[src/rtl/int_ctrl_if.sv]
// Bus between int_ctrl and its environment: peripheral lines, memory-mapped
// register port, and the core-side request/acknowledge/RTI handshake.
interface int_ctrl_if #(
  parameter int unsigned NUM_INT = 4
);
  logic [NUM_INT-1:0] irq;
  logic [15:0]        addr;
  logic               we;
  logic               re;
  logic [15:0]        wdata;
  logic [15:0]        rdata;
  logic               int_req;
  logic [15:0]        int_vec;
  logic               int_ack;
  logic               rti;

  modport master (
    output irq, addr, we, re, wdata, int_ack, rti,
    input  rdata, int_req, int_vec
  );

  modport slave (
    input  irq, addr, we, re, wdata, int_ack, rti,
    output rdata, int_req, int_vec
  );
endinterface

[src/rtl/int_ctrl.sv]
// int_ctrl: NUM_INT-channel edge-latched interrupt controller with fixed priority and
// programmable vector placement. Define NESTED_INT_EN to allow preemption while in service.
module int_ctrl #(
  parameter int unsigned NUM_INT    = 4,
  parameter logic [15:0] VEC_BASE   = 16'h0010,
  parameter logic [15:0] VEC_STRIDE = 16'h0010,
  parameter logic [15:0] ADDR_EN    = 16'hC002,
  parameter logic [15:0] ADDR_PEND  = 16'hC003
) (
  input  logic      clk,
  input  logic      rst,
  int_ctrl_if.slave bus
);

  localparam int unsigned IDW = (NUM_INT > 1) ? $clog2(NUM_INT) : 1;

  typedef logic [IDW-1:0] id_t;

  typedef enum logic [1:0] {
    ST_IDLE    = 2'd0,
    ST_REQ     = 2'd1,
    ST_SERVICE = 2'd2
  } state_e;

  state_e             state_q, state_d;
  logic [NUM_INT-1:0] irq_q;
  logic [NUM_INT-1:0] pend_q, pend_d;
  logic [NUM_INT-1:0] en_q, en_d;
  id_t                cur_id_q, cur_id_d;
  logic [15:0]        int_vec_q, int_vec_d;
  logic               int_req_q, int_req_d;

  logic [NUM_INT-1:0] rise_s;
  logic [NUM_INT-1:0] act_s;
  logic [NUM_INT-1:0] clr_s;
  logic               any_s;
  id_t                win_s;
  logic               wr_en_s;
  logic               wr_pend_s;
  logic               ack_s;
  logic [15:0]        rdata_s;
  logic [15:0]        wdata_unused_s;

  function automatic id_t prio_idx(input logic [NUM_INT-1:0] req);
    id_t idx;
    idx = '0;
    for (int i = int'(NUM_INT) - 1; i >= 0; i--) begin
      if (req[i]) begin
        idx = id_t'(i);
      end else begin
        idx = idx;
      end
    end
    return idx;
  endfunction

  function automatic logic [15:0] vec_of(input id_t id);
    logic [15:0] off;
    off = VEC_STRIDE * 16'(id);
    return VEC_BASE + off;
  endfunction

  assign rise_s         = bus.irq & ~irq_q;
  assign act_s          = pend_q & en_q;
  assign any_s          = |act_s;
  assign win_s          = prio_idx(act_s);
  assign wr_en_s        = bus.we && (bus.addr == ADDR_EN);
  assign wr_pend_s      = bus.we && (bus.addr == ADDR_PEND);
  assign wdata_unused_s = bus.wdata;

`ifdef NESTED_INT_EN
  localparam int unsigned SPW = $clog2(NUM_INT + 1);

  // Stack entry 0 is the top (most recently accepted, highest-priority level).
  id_t            stk_q [NUM_INT];
  id_t            stk_d [NUM_INT];
  logic [SPW-1:0] sp_q, sp_d;
  logic           push_s;
  logic           pop_s;
`endif

  // Next-state, request latching and handshake decode.
  always_comb begin
    state_d   = state_q;
    cur_id_d  = cur_id_q;
    int_vec_d = int_vec_q;
    ack_s     = 1'b0;
`ifdef NESTED_INT_EN
    push_s    = 1'b0;
    pop_s     = 1'b0;
`endif
    case (state_q)
      ST_IDLE: begin
        if (any_s) begin
          state_d   = ST_REQ;
          cur_id_d  = win_s;
          int_vec_d = vec_of(win_s);
        end else begin
          state_d = ST_IDLE;
        end
      end
      ST_REQ: begin
        if (bus.int_ack) begin
          state_d = ST_SERVICE;
          ack_s   = 1'b1;
`ifdef NESTED_INT_EN
          push_s  = 1'b1;
`endif
        end else begin
          state_d = ST_REQ;
        end
      end
      ST_SERVICE: begin
`ifdef NESTED_INT_EN
        if (bus.rti) begin
          pop_s = 1'b1;
          if (sp_q == SPW'(1)) begin
            state_d = ST_IDLE;
          end else begin
            state_d = ST_SERVICE;
          end
        end else if (any_s && (win_s < stk_q[0])) begin
          state_d   = ST_REQ;
          cur_id_d  = win_s;
          int_vec_d = vec_of(win_s);
        end else begin
          state_d = ST_SERVICE;
        end
`else
        if (bus.rti) begin
          state_d = ST_IDLE;
        end else begin
          state_d = ST_SERVICE;
        end
`endif
      end
      default: begin
        state_d = ST_IDLE;
      end
    endcase
    int_req_d = (state_d == ST_REQ);
  end

  // Enable and pending update; a fresh edge beats any clear in the same cycle.
  always_comb begin
    if (wr_en_s) begin
      en_d = bus.wdata[NUM_INT-1:0];
    end else begin
      en_d = en_q;
    end
    clr_s = '0;
    if (wr_pend_s) begin
      clr_s = bus.wdata[NUM_INT-1:0];
    end else begin
      clr_s = '0;
    end
    if (ack_s) begin
      clr_s = clr_s | (NUM_INT'(1) << cur_id_q);
    end else begin
      clr_s = clr_s;
    end
    pend_d = (pend_q & ~clr_s) | rise_s;
  end

  // Register read mux.
  always_comb begin
    rdata_s = 16'h0000;
    if (bus.re && (bus.addr == ADDR_EN)) begin
      rdata_s = 16'(en_q);
    end else if (bus.re && (bus.addr == ADDR_PEND)) begin
      rdata_s = 16'(pend_q);
    end else begin
      rdata_s = 16'h0000;
    end
  end

  // Controller state registers.
  always_ff @(posedge clk or posedge rst) begin
    if (rst) begin
      state_q   <= ST_IDLE;
      irq_q     <= '0;
      pend_q    <= '0;
      en_q      <= '0;
      cur_id_q  <= '0;
      int_vec_q <= 16'h0000;
      int_req_q <= 1'b0;
    end else begin
      state_q   <= state_d;
      irq_q     <= bus.irq;
      pend_q    <= pend_d;
      en_q      <= en_d;
      cur_id_q  <= cur_id_d;
      int_vec_q <= int_vec_d;
      int_req_q <= int_req_d;
    end
  end

`ifdef NESTED_INT_EN
  // In-service stack next state: push shifts entries down, pop shifts them up.
  always_comb begin
    stk_d = stk_q;
    if (push_s) begin
      for (int i = int'(NUM_INT) - 1; i > 0; i--) begin
        stk_d[i] = stk_q[i-1];
      end
      stk_d[0] = cur_id_q;
      sp_d     = sp_q + SPW'(1);
    end else if (pop_s) begin
      for (int i = 0; i < int'(NUM_INT) - 1; i++) begin
        stk_d[i] = stk_q[i+1];
      end
      stk_d[NUM_INT-1] = '0;
      sp_d             = sp_q - SPW'(1);
    end else begin
      sp_d = sp_q;
    end
  end

  // In-service stack registers.
  always_ff @(posedge clk or posedge rst) begin
    if (rst) begin
      sp_q <= '0;
      for (int i = 0; i < int'(NUM_INT); i++) begin
        stk_q[i] <= '0;
      end
    end else begin
      sp_q  <= sp_d;
      stk_q <= stk_d;
    end
  end
`endif

  assign bus.rdata   = rdata_s;
  assign bus.int_req = int_req_q;
  assign bus.int_vec = int_vec_q;

endmodule

[src/flat_wrapper.sv]
// flat-port wrapper written by rule: the top's interface ports become plain ports
module int_ctrl_flat 
#(
  parameter int unsigned NUM_INT    = 4,
  parameter logic [15:0] VEC_BASE   = 16'h0010,
  parameter logic [15:0] VEC_STRIDE = 16'h0010,
  parameter logic [15:0] ADDR_EN    = 16'hC002,
  parameter logic [15:0] ADDR_PEND  = 16'hC003
)
  (clk, rst, bus_irq, bus_addr, bus_we, bus_re, bus_wdata, bus_int_ack, bus_rti, bus_rdata, bus_int_req, bus_int_vec);
  int_ctrl_if #(.NUM_INT(NUM_INT)) bus_i ();
  input  logic clk;
  input  logic rst;
  input wire logic [$bits(bus_i.irq)-1:0] bus_irq;
  input wire logic [$bits(bus_i.addr)-1:0] bus_addr;
  input wire logic [$bits(bus_i.we)-1:0] bus_we;
  input wire logic [$bits(bus_i.re)-1:0] bus_re;
  input wire logic [$bits(bus_i.wdata)-1:0] bus_wdata;
  input wire logic [$bits(bus_i.int_ack)-1:0] bus_int_ack;
  input wire logic [$bits(bus_i.rti)-1:0] bus_rti;
  output wire logic [$bits(bus_i.rdata)-1:0] bus_rdata;
  output wire logic [$bits(bus_i.int_req)-1:0] bus_int_req;
  output wire logic [$bits(bus_i.int_vec)-1:0] bus_int_vec;
  assign bus_i.irq = bus_irq;
  assign bus_i.addr = bus_addr;
  assign bus_i.we = bus_we;
  assign bus_i.re = bus_re;
  assign bus_i.wdata = bus_wdata;
  assign bus_i.int_ack = bus_int_ack;
  assign bus_i.rti = bus_rti;
  assign bus_rdata = bus_i.rdata;
  assign bus_int_req = bus_i.int_req;
  assign bus_int_vec = bus_i.int_vec;
  int_ctrl #(.NUM_INT(NUM_INT), .VEC_BASE(VEC_BASE), .VEC_STRIDE(VEC_STRIDE), .ADDR_EN(ADDR_EN), .ADDR_PEND(ADDR_PEND)) u_core (.clk(clk), .rst(rst), .bus(bus_i));
endmodule
[config.mk]
export PLATFORM = ihp-sg13g2
export DESIGN_NAME = int_ctrl_flat
export DESIGN_NICKNAME = d
export VERILOG_FILES = /design/src/rtl/int_ctrl_if.sv /design/src/rtl/int_ctrl.sv /design/src/flat_wrapper.sv
export SDC_FILE = /design/constraint.sdc
export NUM_CORES = 1
export LEC_CHECK = 0
export BUFFER_PORTS_ARGS = -buffer_cell sg13g2_buf_2
export CAP_MARGIN = 20
export CORE_MARGIN = 20
export CORE_UTILIZATION = 36
export DETAILED_ROUTE_END_ITERATION = 6
export PLACE_DENSITY = 0.76
export SYNTH_ARGS = -nofsm -noshare
export SYNTH_HDL_FRONTEND = slang
export SYNTH_SLANG_ARGS = --single-unit
[constraint.sdc]
create_clock -name clk -period 1 [get_ports clk]
set_input_delay 0.2 -clock clk [delete_from_list [all_inputs] [get_ports clk]]
set_output_delay 0.2 -clock clk [all_outputs]
set_load 0.01 [all_outputs]
---- Yosys cells after proc, flatten, opt, wreduce, memory -nomap -nowiden ----
Cells that the tools add are included.
storage, ports and cells
  register bits ........................... 33
  latch bits .............................. 0
  RAM bits ................................ 0
  bits in read-only memories .............. 0
  input port bits ......................... 42
  output and inout bits ................... 33
  word-level logic and storage cells ...... 42
  memories kept ........................... 0
cells by class
  add/subtract/negate cells ............... 1
  multiply operators ...................... 0
  div/mod/pow operators ................... 0
  order comparisons ....................... 0
  eq/ne operators ......................... 5
  shift operators ......................... 1
  multiplexer cells ....................... 14
  bitwise gates (word level) .............. 7
  reductions and logical operators ........ 7
operators with widths
  kind                                                                number
  16-bit == test (second input constant)                              2
  16-bit 2-to-1 mux                                                   1
  4-bit bitwise AND                                                   3
  2-bit 2-to-1 mux                                                    6
  4-bit 2-to-1 mux                                                    3
  4-bit inverter                                                      2
  4-bit bitwise OR                                                    2
  5-bit by 6-bit adder with 7-bit output (first input constant)       1
  2-bit case mux with 3 select lines                                  1
  2-bit by 1-bit == test with 1-bit output (second input constant)    2
  1-bit logical AND                                                   4
  4-bit OR reduction                                                  1
  1-bit by 2-bit left shift with 4-bit output (first input constant)  1
  1-bit 2-to-1 mux                                                    3
  2-bit == test (second input constant)                               1
  2-bit logical NOT                                                   1
  2-bit AND reduction                                                 1

---- Depth between registers and ports, before layout ----
Gate-level depths: netlist of run 1.
  word-level depth ........................ 8
  mapped depth ............................ 4
  depth with buffers taken out ............ 4

---- Worst setup path after synthesis of run 1 ----
OpenSTA, ideal clock, no wires.
  kind .................................... input -> register
  from .................................... input port bus_addr[9]
  to ...................................... register u_core.en_q[1]
  arrival time ............................ 0.899 ns
  data required time ...................... 0.878 ns
  path slack .............................. -0.021 ns
  cell stages on the path ................. 4
  path buffers ............................ 0
  cells stage by stage .................... nor4_2 nand4_1 nor4_2 mux2_1
on the way
  word-level cells in the longest chain between the ends .. 2
ends and longest elaborated chain
  item                  RTL line            source
  from (decl)           flat_wrapper.sv:15  input wire logic [$bits(bus_i.addr)-1:0] bus_addr;
  16-bit == test        int_ctrl.sv:67      assign wr_en_s = bus.we && (bus.addr == ADDR_EN);
  1-bit logical AND     int_ctrl.sv:67
  to (signal assigned)  int_ctrl.sv:191     en_q <= en_d;
  to (decl)             int_ctrl.sv:28      logic [NUM_INT-1:0] en_q, en_d;
Every way passes these cells.
A chain may end at the register's enable or synchronous reset.

---- Worst setup path in the final report of run 1 ----
  from .................................... input port bus_addr[11]
  to ...................................... output port bus_rdata[3]
on the way
  word-level cells in the longest chain between the ends .. 4
  elaborated cells on any way between the ends .. 6
  classes of those cells .................. eq/ne (2); mux (2); reduce/logical (2)
ends and longest elaborated chain
  item                   RTL line            source
  16-bit == test         int_ctrl.sv:170     end else if (bus.re && (bus.addr == ADDR_PEND)) begin
  1-bit logical AND      int_ctrl.sv:170
  4-bit 2-to-1 mux       int_ctrl.sv:170
  16-bit 2-to-1 mux (*)  int_ctrl.sv:168     if (bus.re && (bus.addr == ADDR_EN)) begin
  to (decl)              flat_wrapper.sv:21  output wire logic [$bits(bus_i.rdata)-1:0] bus_rdata;
Every way passes the cells marked *; elsewhere a longest branch is shown, timed or not.

==> impl_metrics.tcl, run 1 <==
set metrics [dict create \
    startpoint_type "input port" \
    hold_class "in2reg" \
    tns_ps -493 \
    syn_area_um2 1910 \
    worst_pin_slew_ps 177 \
    skew_ps 1.56 \
    drt-vias-per-instance 5.17 \
    cts_tree "done" \
    syn-instance-count 124 \
    drt_wl_total_mm 4.43 \
    clock-root-buffer "buf_4" \
    ys.flop_type "dfrbpq_1" \
    syn_area_per_cell_um2 15.4 \
    post-route-period-util_pct 113 \
    yosysWarnings 1 \
    io_pins 75 \
    layout_setup_ws_ps -131 \
    num_rows 18 \
    antenna_found_initial 0 \
    p_per_area_nw_per_um2 589 \
    hpwlAfterDp_mm 3.81 \
    grt_use_total_pct 5.13 \
    post_dp_cell_area_um2 2300 \
    crit_path_start "bus_addr[11]" \
    ant_nets 0 \
    p_leak_nw 167 \
    area_delta_synth_final_pct 31.1 \
    post-route-min-period_ps 1130 \
    die_x_um 113 \
    fmax_mhz 884 \
    internal-power_mw 1.25 \
    clk_latency_ps 180 \
    grt_overflow 0 \
    h-tree-depth 2 \
    drive_gt1_share_pct 32.6 \
    core_area_um2 4930 \
    whs_ps 107 \
    hold_start "bus_irq[3]" \
    timing.max_cap.violations 0 \
    p_sw_share_pct 15.3 \
    numClockSinks 19 \
    instances_no_fill 178 \
    cp_slowest_cell "or3_2" \
    slowest_delay_ps 240 \
    end_kind "output pin" \
    tap_cells 0 \
    grt_pass1_wl_mm 6.76 \
    failed_checks "negative setup slack" \
    clk_pin_slew_worst_paths_ps 40 \
    r2r-start "u_core.pend_q[2]" \
    initial_utilization_pct 38.7 \
    drv_slew 0 \
    pwr-share-clk_pct 23.5 \
    combPwrFrac_pct 8.0 \
    ir_worst_vdd_mv 9.16 \
    path_class "in2out" \
    antennaDiodeCount 0 \
    dieArea_um2 12700 \
    firstDrtPassIters 4 \
    wire_per_inst_um 24.9 \
    p_switching_mw 0.226 \
    first_global_vias 1032 \
    grt_max_degree 9 \
    drv_fanout 0 \
    seqPwrFrac_pct 68.6 \
    route.detailed.drc 0 \
    synth_top_area_share_pct 48.7 \
    yosysTopAreaCell "dfrbpq_1" \
    ys_seq_area_share_pct 48.7 \
    clockBufferDepth 2 \
    fp.dieH_um 113 \
    max_slew_margin_pct 92.9 \
    rsz0062_at_grt "true" \
    fin_nets 221 \
    ys_seq_elements 19 \
    power.total_mw 1.48 \
    worstPathArrival_ps 930 \
    synth_cell_types 22 \
    crit_path_cell_trace "buf_16, nor4_2, nand3_1, or3_2, nor2_1, buf_2" \
    initialDrtViolationCount 43 \
    crit_fanout 4 \
    yosys.cell_count.top_type "buf_1" \
    setup_violations 4 \
    outcome "finished, violations left" \
    hold_viol 0 \
    post-place-cells 168 \
    synth_area_leaders "dfrbpq_1 (49%), buf_1 (9.9%), mux2_1 (5.7%), o21ai_1 (5.7%), nand2b_1 (3.8%)" \
    required_ps 800 \
    cts_buffers 5 \
    place_congestion 0.615 \
    synthTopCellsByCount "buf_1 (26), dfrbpq_1 (19), o21ai_1 (12)" \
    num_vias 921 \
    port_buffers 37 \
    stdcell_area_um2 2510 \
]
-- flip-flops by register name, summed over array words and instances (netlist names) --
register            cells
u_core.irq_q            4
u_core.state_q          2
u_core.bus.int_vec      3
u_core.pend_q           4
u_core.cur_id_q         2
u_core.en_q             4
-- worst paths after layout --
check / slack [ps] / cells past startpoint / to
min in group asynchronous: 360 / 2 / u_core.irq_q[2]
max in group asynchronous: 440 / 3 / u_core.pend_q[0]
hold reg to reg: 310 / 2 / u_core.pend_q[3]
setup / recovery: -130 / 6 / bus_rdata[3]
setup reg to reg: 100 / 4 / u_core.bus.int_vec[4]
hold / removal: 110 / 1 / u_core.irq_q[3]
-- worst max-delay path, delay by kind of cell --
| family | cells | cell delay, ps |
|---|---|---|
| buffers and inverters | 2 | 160 |
| AND/OR/NAND/NOR | 4 | 580 |
-- logic make-up (layout without fill, tap and decap cells) --
logic type | count (synthesis) | after routing | share of synthesized area [%]
buf+inv | 31 | 61 | 11.3
mux | 6 | 6 | 5.70
compound gates | 21 | 21 | 10.5
flops | 19 | 19 | 48.7
other cells | 1 | 25 | 0.380
simple gates | 46 | 46 | 23.4
-- power by group through the flow --
stage	Clock, mW	Sequential (mW)	Combinational [mW]
finish	0.346	1.01	0.117
global route	0.376	1.01	0.130
CTS	0.353	1.01	0.111
detailed placement	0	1.02	0.101
global placement	0	1.02	0.0972
floorplan	0	1.02	0.0641
-- repair_timing --
item,4_1_cts,5_1_grt
setup buffers,7,1
pin swaps,7,2
hold buffers,0,0
resized for setup,5,7
endpoints found under the setup margin,4,9
-- cell usage in the layout (no fill, tap or decap) --
master,Yosys,final
inv_1,5,6
buf_4,0,5
nor2_1,6,4
buf_8,0,1
buf_16,0,1
dfrbpq_1,19,19
nor2_2,0,2
nand2_1,7,6
a22oi_1,2,2
a21oi_1,5,5
mux2_1,6,6
or3_2,0,1
nand3_1,6,6
or2_1,1,1
nor3_2,0,4
nand4_1,1,1
buf_2,0,40
o21ai_1,12,12
nand3b_1,2,2
and2_1,1,1
nand2_2,0,1
tielo,1,25
nor2b_1,5,5
nor4_2,3,3
nand2b_1,8,8
buf_1,26,8
a21o_1,2,2
nor4_1,1,1
-- area by class of cell --
type / instances / area (um^2)
Multi-Input combinational cell: 73 / 798
Inverter: 5 / 27.2
Clock buffer: 5 / 72.6
Tie cell: 25 / 181
Fill cell: 277 / 2430
Sequential cell: 19 / 931
Clock inverter: 1 / 5.44
Timing Repair Buffer: 50 / 490
-- metal layers --
layer	track usage (%)	share of wire, %	wire [um]	vias to the layer above
Metal5	0	0	0	-
Metal4	0	1.7	74	0
Metal3	8.82	48	2120	14
Metal1	-	-	-	499
Metal2	12.1	50	2230	408
-- per-stage QoR --
| step | util, % | setup slack, ps |
|---|---|---|
| 2_1_floorplan | - | -21.0 |
| 3_3_place_gp | 46.7 | -105 |
| 3_5_place_dp | 46.7 | -160 |
| 4_1_cts | 50.5 | -137 |
| 5_1_grt | 50.8 | -206 |
| 6_report | 50.8 | -131 |
No activity file was read; power rests on OpenSTA's default activity.
==> inputs of run 2 (changes only) <==
--- a/config.mk
+++ b/config.mk
@@ -7,2 +7,3 @@
 export LEC_CHECK = 0
+export ABC_CLOCK_PERIOD_IN_PS = 1000
 export BUFFER_PORTS_ARGS = -buffer_cell sg13g2_buf_2
@@ -12,3 +13,3 @@
 export DETAILED_ROUTE_END_ITERATION = 6
-export PLACE_DENSITY = 0.76
+export PLACE_DENSITY_LB_ADDON = 0.12
 export SYNTH_ARGS = -nofsm -noshare
--- a/constraint.sdc
+++ b/constraint.sdc
@@ -3,2 +3,2 @@
 set_output_delay 0.2 -clock clk [all_outputs]
-set_load 0.01 [all_outputs]
+set_load 0.02 [all_outputs]
==> run 2 against run 1 <==
Compared with the run above: the flow still finishes with violations (negative setup slack); combinational power is 17% higher; utilization is 0.77 points higher; routed wire length is 1.9% lower; cell count is 0.56% higher; total power is 1.9% higher; largest power group unchanged; critical endpoint is now bus_rdata[0]; fmax hardly changed; largest cell class unchanged; register-to-register slack worse by 20 ps; sequential power hardly changed; clock skew hardly changed; flip-flop and latch count stayed put; critical path depth stayed put; clock power is 3% higher.
==> impl_metrics.tcl, run 2 (synthesis gave the netlist of run 1 again) <==
set metrics [dict create \
    worstPathArrival_ps 930 \
    layout_setup_ws_ps -131 \
    power.total_mw 1.50 \
    p_per_area_nw_per_um2 591 \
    internal-power_mw 1.25 \
    antennaDiodeCount 0 \
    core_area_um2 4930 \
    grt_max_degree 9 \
    cts_setup_buffers 0 \
    clockBufferDepth 2 \
    p_leak_nw 162 \
    clk_pin_slew_worst_paths_ps 40 \
    required_ps 800 \
    ir_worst_vdd_mv 3.29 \
    outcome "finished, violations left" \
    hold_viol 0 \
    tap_cells 0 \
    r2r_setup_slack_ps 80 \
    startpoint_type "input port" \
    failed_checks "negative setup slack" \
    fin_nets 222 \
    fp.dieH_um 113 \
    crit_fanout 4 \
    fin_util_pct 51.6 \
    setup_violations 4 \
    seqPwrFrac_pct 67.3 \
    drv_fanout 0 \
    antenna_found_initial 0 \
    die_x_um 113 \
    h-tree-depth 2 \
    timing.max_cap.violations 0 \
    reg2reg_to "u_core.bus.int_vec[4]" \
    fmax_mhz 884 \
    rr_worst_depth 4 \
    num_rows 18 \
    place_congestion 0.542 \
    grt_use_total_pct 5.04 \
    post-route-period-util_pct 113 \
    instances_no_fill 179 \
    dieArea_um2 12700 \
    clock-root-buffer "buf_4" \
    whs_ps 105 \
    drive_gt1_share_pct 30.2 \
    hpwlAfterDp_mm 3.71 \
    worst_pin_slew_ps 188 \
    clk_latency_ps 190 \
    rsz0062_at_grt "true" \
    end_kind "output pin" \
    post-route-min-period_ps 1130 \
    reg_top3 "u_core.en_q x4, u_core.irq_q x4, u_core.pend_q x4" \
    cts_buffers 5 \
    r2r-start "u_core.pend_q[2]" \
    final_common_cell "buf_2" \
    initialDrtViolationCount 23 \
    grt_pass1_wl_mm 6.49 \
    skew_ps 2.05 \
    max_slew_margin_pct 92.5 \
    worstSetupEndpoint "bus_rdata[0]" \
    io_pins 75 \
    crit_path_start "bus_addr[2]" \
    initial_utilization_pct 38.7 \
    port_buffers 37 \
    hold_class "in2reg" \
    cts_tree "done" \
    p_sw_share_pct 16.7 \
    route.detailed.drc 0 \
    numClockSinks 19 \
    drt_wl_total_mm 4.35 \
    firstDrtPassIters 4 \
    drt-vias-per-instance 4.92 \
    grt_overflow 0 \
    area_delta_synth_final_pct 33.1 \
    first_global_vias 940 \
    wire_per_inst_um 24.3 \
    post-place-cells 173 \
    num_vias 880 \
    drv_slew 0 \
    pwr-share-clk_pct 23.6 \
    path_class "in2out" \
    mostFrequentLayoutCells "buf_2 (35), tielo (25), dfrbpq_1 (19), o21ai_1 (12), buf_1 (10)" \
    p_switching_mw 0.251 \
    ant_nets 0 \
    combPwrFrac_pct 9.1 \
]
==> run 2: metal layers <==
metal   wire (um)  up-vias  GRT usage, %
Metal5          0        -             0
Metal4         45        0             0
Metal3       1830       11          7.93
Metal2       2470      369          12.9
Metal1          -      500             -
==> run 2: power by group through the flow <==
stage / Clock [mW] / Combinational (mW) / Sequential (mW)
6_report: 0.355 / 0.137 / 1.01
5_1_grt: 0.389 / 0.150 / 1.01
4_1_cts: 0.362 / 0.123 / 1.01
3_5_place_dp: 0 / 0.123 / 1.02
3_3_place_gp: 0 / 0.121 / 1.02
2_1_floorplan: 0 / 0.0835 / 1.02
==> run 2: final cells by class <==
cell class              instances  area, um^2
inverters                       5        27.2
clock inverters                 1        5.44
repair buffers                 51         553
flip-flops and latches         19         931
tie cells                      25         181
multi-input cells              73         773
clock buffers                   5        72.6
fillers                       300        2390
==> run 2: metrics by stage <==
stage | setup WS, ps | setup TNS (ps) | area [um^2]
global route | -214 | -976 | 2540
detailed placement | -171 | -1340 | 2370
finish | -131 | -506 | 2540
floorplan | -70.1 | -365 | 2100
global placement | -157 | -1220 | 2370
CTS | -156 | -611 | 2450
==> run 2: worst min path at each step <==
stage | slack, ps | startpoint | cells past startpoint | end
final | 100 | bus_irq[0] | 1 | u_core.irq_q[0]
after detailed placement | 300 | u_core.irq_q[3] | 2 | u_core.pend_q[3]
after floorplan | 230 | bus_irq[0] | 0 | u_core.irq_q[0]
after CTS | 100 | bus_irq[2] | 1 | u_core.irq_q[2]
after global placement | 300 | u_core.irq_q[2] | 2 | u_core.pend_q[2]
after global routing | 90 | bus_irq[2] | 1 | u_core.irq_q[2]
==> run 2: repair_timing <==
action	in CTS	in global routing
pin swaps	2	1
hold buffers	0	0
setup endpoints to repair	4	8
gates resized for setup	0	7
==> run 2: worst max-delay path: stages <==
cell and delay, ps:
buf_16 60, nor4_2 150, nand3_1 110, or3_2 240
nor2_2 90, buf_8 90
==> inputs of run 3 (changes only) <==
--- a/config.mk
+++ b/config.mk
@@ -7,3 +7,3 @@
 export LEC_CHECK = 0
-export ABC_CLOCK_PERIOD_IN_PS = 1000
+export ABC_CLOCK_PERIOD_IN_PS = 1400
 export BUFFER_PORTS_ARGS = -buffer_cell sg13g2_buf_2
@@ -12,2 +12,3 @@
 export CORE_UTILIZATION = 36
+export CTS_CLUSTER_SIZE = 8
 export DETAILED_ROUTE_END_ITERATION = 6
==> constraint.sdc (replaced) <==
create_clock -name clk -period 1.4 [get_ports clk]
set_input_delay 0.21 -clock clk [delete_from_list [all_inputs] [get_ports clk]]
set_output_delay 0.21 -clock clk [all_outputs]
set_load 0.02 [all_outputs]
==> run 3 against run 2 <==
Compared with the run above: the flow now finishes without violations; clock skew increased by 1.9 ps; routed wire length down 2.4%; via count fell by 2.0%; die area did not move; highest routed layer unchanged.
==> impl_metrics.tcl, run 3 (synthesis gave the netlist of run 1 again) <==
set metrics [dict create \
    core_area_um2 4930 \
    path_class "in2out" \
    clk_latency_ps 190 \
    grt_use_total_pct 4.98 \
    crit_fanout 5 \
    place_congestion 0.543 \
    fmax_mhz 816 \
    p_leak_nw 173 \
    drive_gt1_share_pct 26.6 \
    cts_buffers 5 \
    clockBufferDepth 2 \
    num_vias 862 \
    clock-root-buffer "buf_4" \
    wl_metal4_um 16 \
    grt_max_degree 9 \
    worstPathArrival_ps 1020 \
    tap_cells 0 \
    dr_wl_metal3_mm 1.91 \
    route.detailed.drc 0 \
    h-tree-depth 2 \
    initial_utilization_pct 38.7 \
    final_common_cell "buf_2" \
    wire_per_inst_um 25.1 \
    drt_wl_total_mm 4.24 \
    timing.max_cap.violations 0 \
    fin_util_pct 47.4 \
    fp.dieH_um 113 \
    post-route-min-period_ps 1230 \
    hpwlAfterDp_mm 3.66 \
    antennaDiodeCount 0 \
    cts_tree "done" \
    drt-metal2-wl_mm 2.31 \
    rsz0062_at_grt "false" \
    hold_class "in2reg" \
    ir_worst_vdd_mv 2.57 \
    cts_resized 0 \
    port_buffers 37 \
    drt-vias-per-instance 5.10 \
    area_delta_synth_final_pct 22.4 \
    n_fill_cell 297 \
    die_x_um 113 \
    reg_top3 "u_core.en_q x4, u_core.irq_q x4, u_core.pend_q x4" \
    grt_pass1_wl_mm 6.44 \
    num_rows 18 \
    initialDrtViolationCount 54 \
    mostFrequentLayoutCells "buf_2 (37), tielo (25), dfrbpq_1 (19), o21ai_1 (12), nand2b_1 (8)" \
    numClockSinks 19 \
    layout_setup_ws_ps 175 \
    ctsHoldBuffers 0 \
    p_per_area_nw_per_um2 456 \
    max_slew_margin_pct 89.4 \
    tns_ps 0 \
    dieArea_um2 12700 \
    required_ps 1190 \
    worst_pin_slew_ps 267 \
    antenna_found_initial 0 \
    cts_setup_buffers 0 \
    outcome "complete, no violations" \
    fin_nets 212 \
    setup_violations 0 \
    firstDrtPassIters 3 \
    first_global_vias 926 \
    skew_ps 4.00 \
    pre_cts_slack_ps 180 \
    hold_viol 0 \
    grt_overflow 0 \
    end_kind "output pin" \
    post-route-period-util_pct 87.5 \
    startpoint_type "input port" \
    clk_pin_slew_worst_paths_ps 40 \
    io_pins 75 \
    drv_slew 0 \
    ant_nets 0 \
    drv_fanout 0 \
]
## run 3: cell types whose count changed in the layout (fill, tap and decap cells not counted)
cell and change:
or3_1 +1, buf_16 -1, nor2_2 -4, buf_2 +2, buf_8 -5, buf_1 -6, or3_2 -1, nor2_1 +4
## run 3: worst max-delay path, stage by stage
cell and delay (ps):
buf_2 60, nor4_2 170, nand2b_1 160, or3_1 210, nor2_1 90, buf_2 110
## run 3: where the power goes
part	internal, mW	switching, mW	total [mW]
Clock	0.133	0.124	0.257
Combinational	0.0304	0.0568	0.0872
Sequential	0.721	0.00157	0.722
Total	0.885	0.182	1.07
## run 3: per-layer routing
layer	vias up	GRT usage, %	share of wire, %
Metal1	478	-	-
Metal2	376	12.5	55
Metal3	8	7.96	45
Metal4	0	0	0.38
Metal5	-	0	0
## run 3: path summary, 6_finish.rpt
| check | start | endpoint | slack (ps) | cells after the start |
|---|---|---|---|---|
| max | bus_addr[9] | bus_rdata[3] | 170 | 6 |
| min | bus_irq[0] | u_core.irq_q[0] | 110 | 1 |
| max reg2reg | u_core.pend_q[1] | u_core.bus.int_vec[4] | 470 | 4 |
| min reg2reg | u_core.irq_q[1] | u_core.pend_q[1] | 300 | 2 |
| max in group asynchronous | rst | u_core.en_q[2] | 740 | 3 |
| min in group asynchronous | rst | u_core.cur_id_q[1] | 370 | 2 |
## run 3: per-stage QoR
stage	total power [mW]	hold slack [ps]	instances	instance area, um^2
5_1_grt	1.11	97.6	169	2340
3_5_place_dp	0.814	291	163	2260
4_1_cts	1.07	108	169	2340
2_1_floorplan	0.790	242	148	2080
3_3_place_gp	0.812	297	163	2260
6_report	1.07	111	169	2340
## run 3: layout make-up
cell class              instances  area [um^2]  share of cell area, %
inverters                       5         27.2                   1.16
flip-flops and latches         19          931                   39.8
tie cells                      25          181                   7.76
clock inverters                 1         5.44                  0.233
clock buffers                   5         72.6                   3.10
repair buffers                 41          365                   15.6
multi-input cells              73          757                   32.4
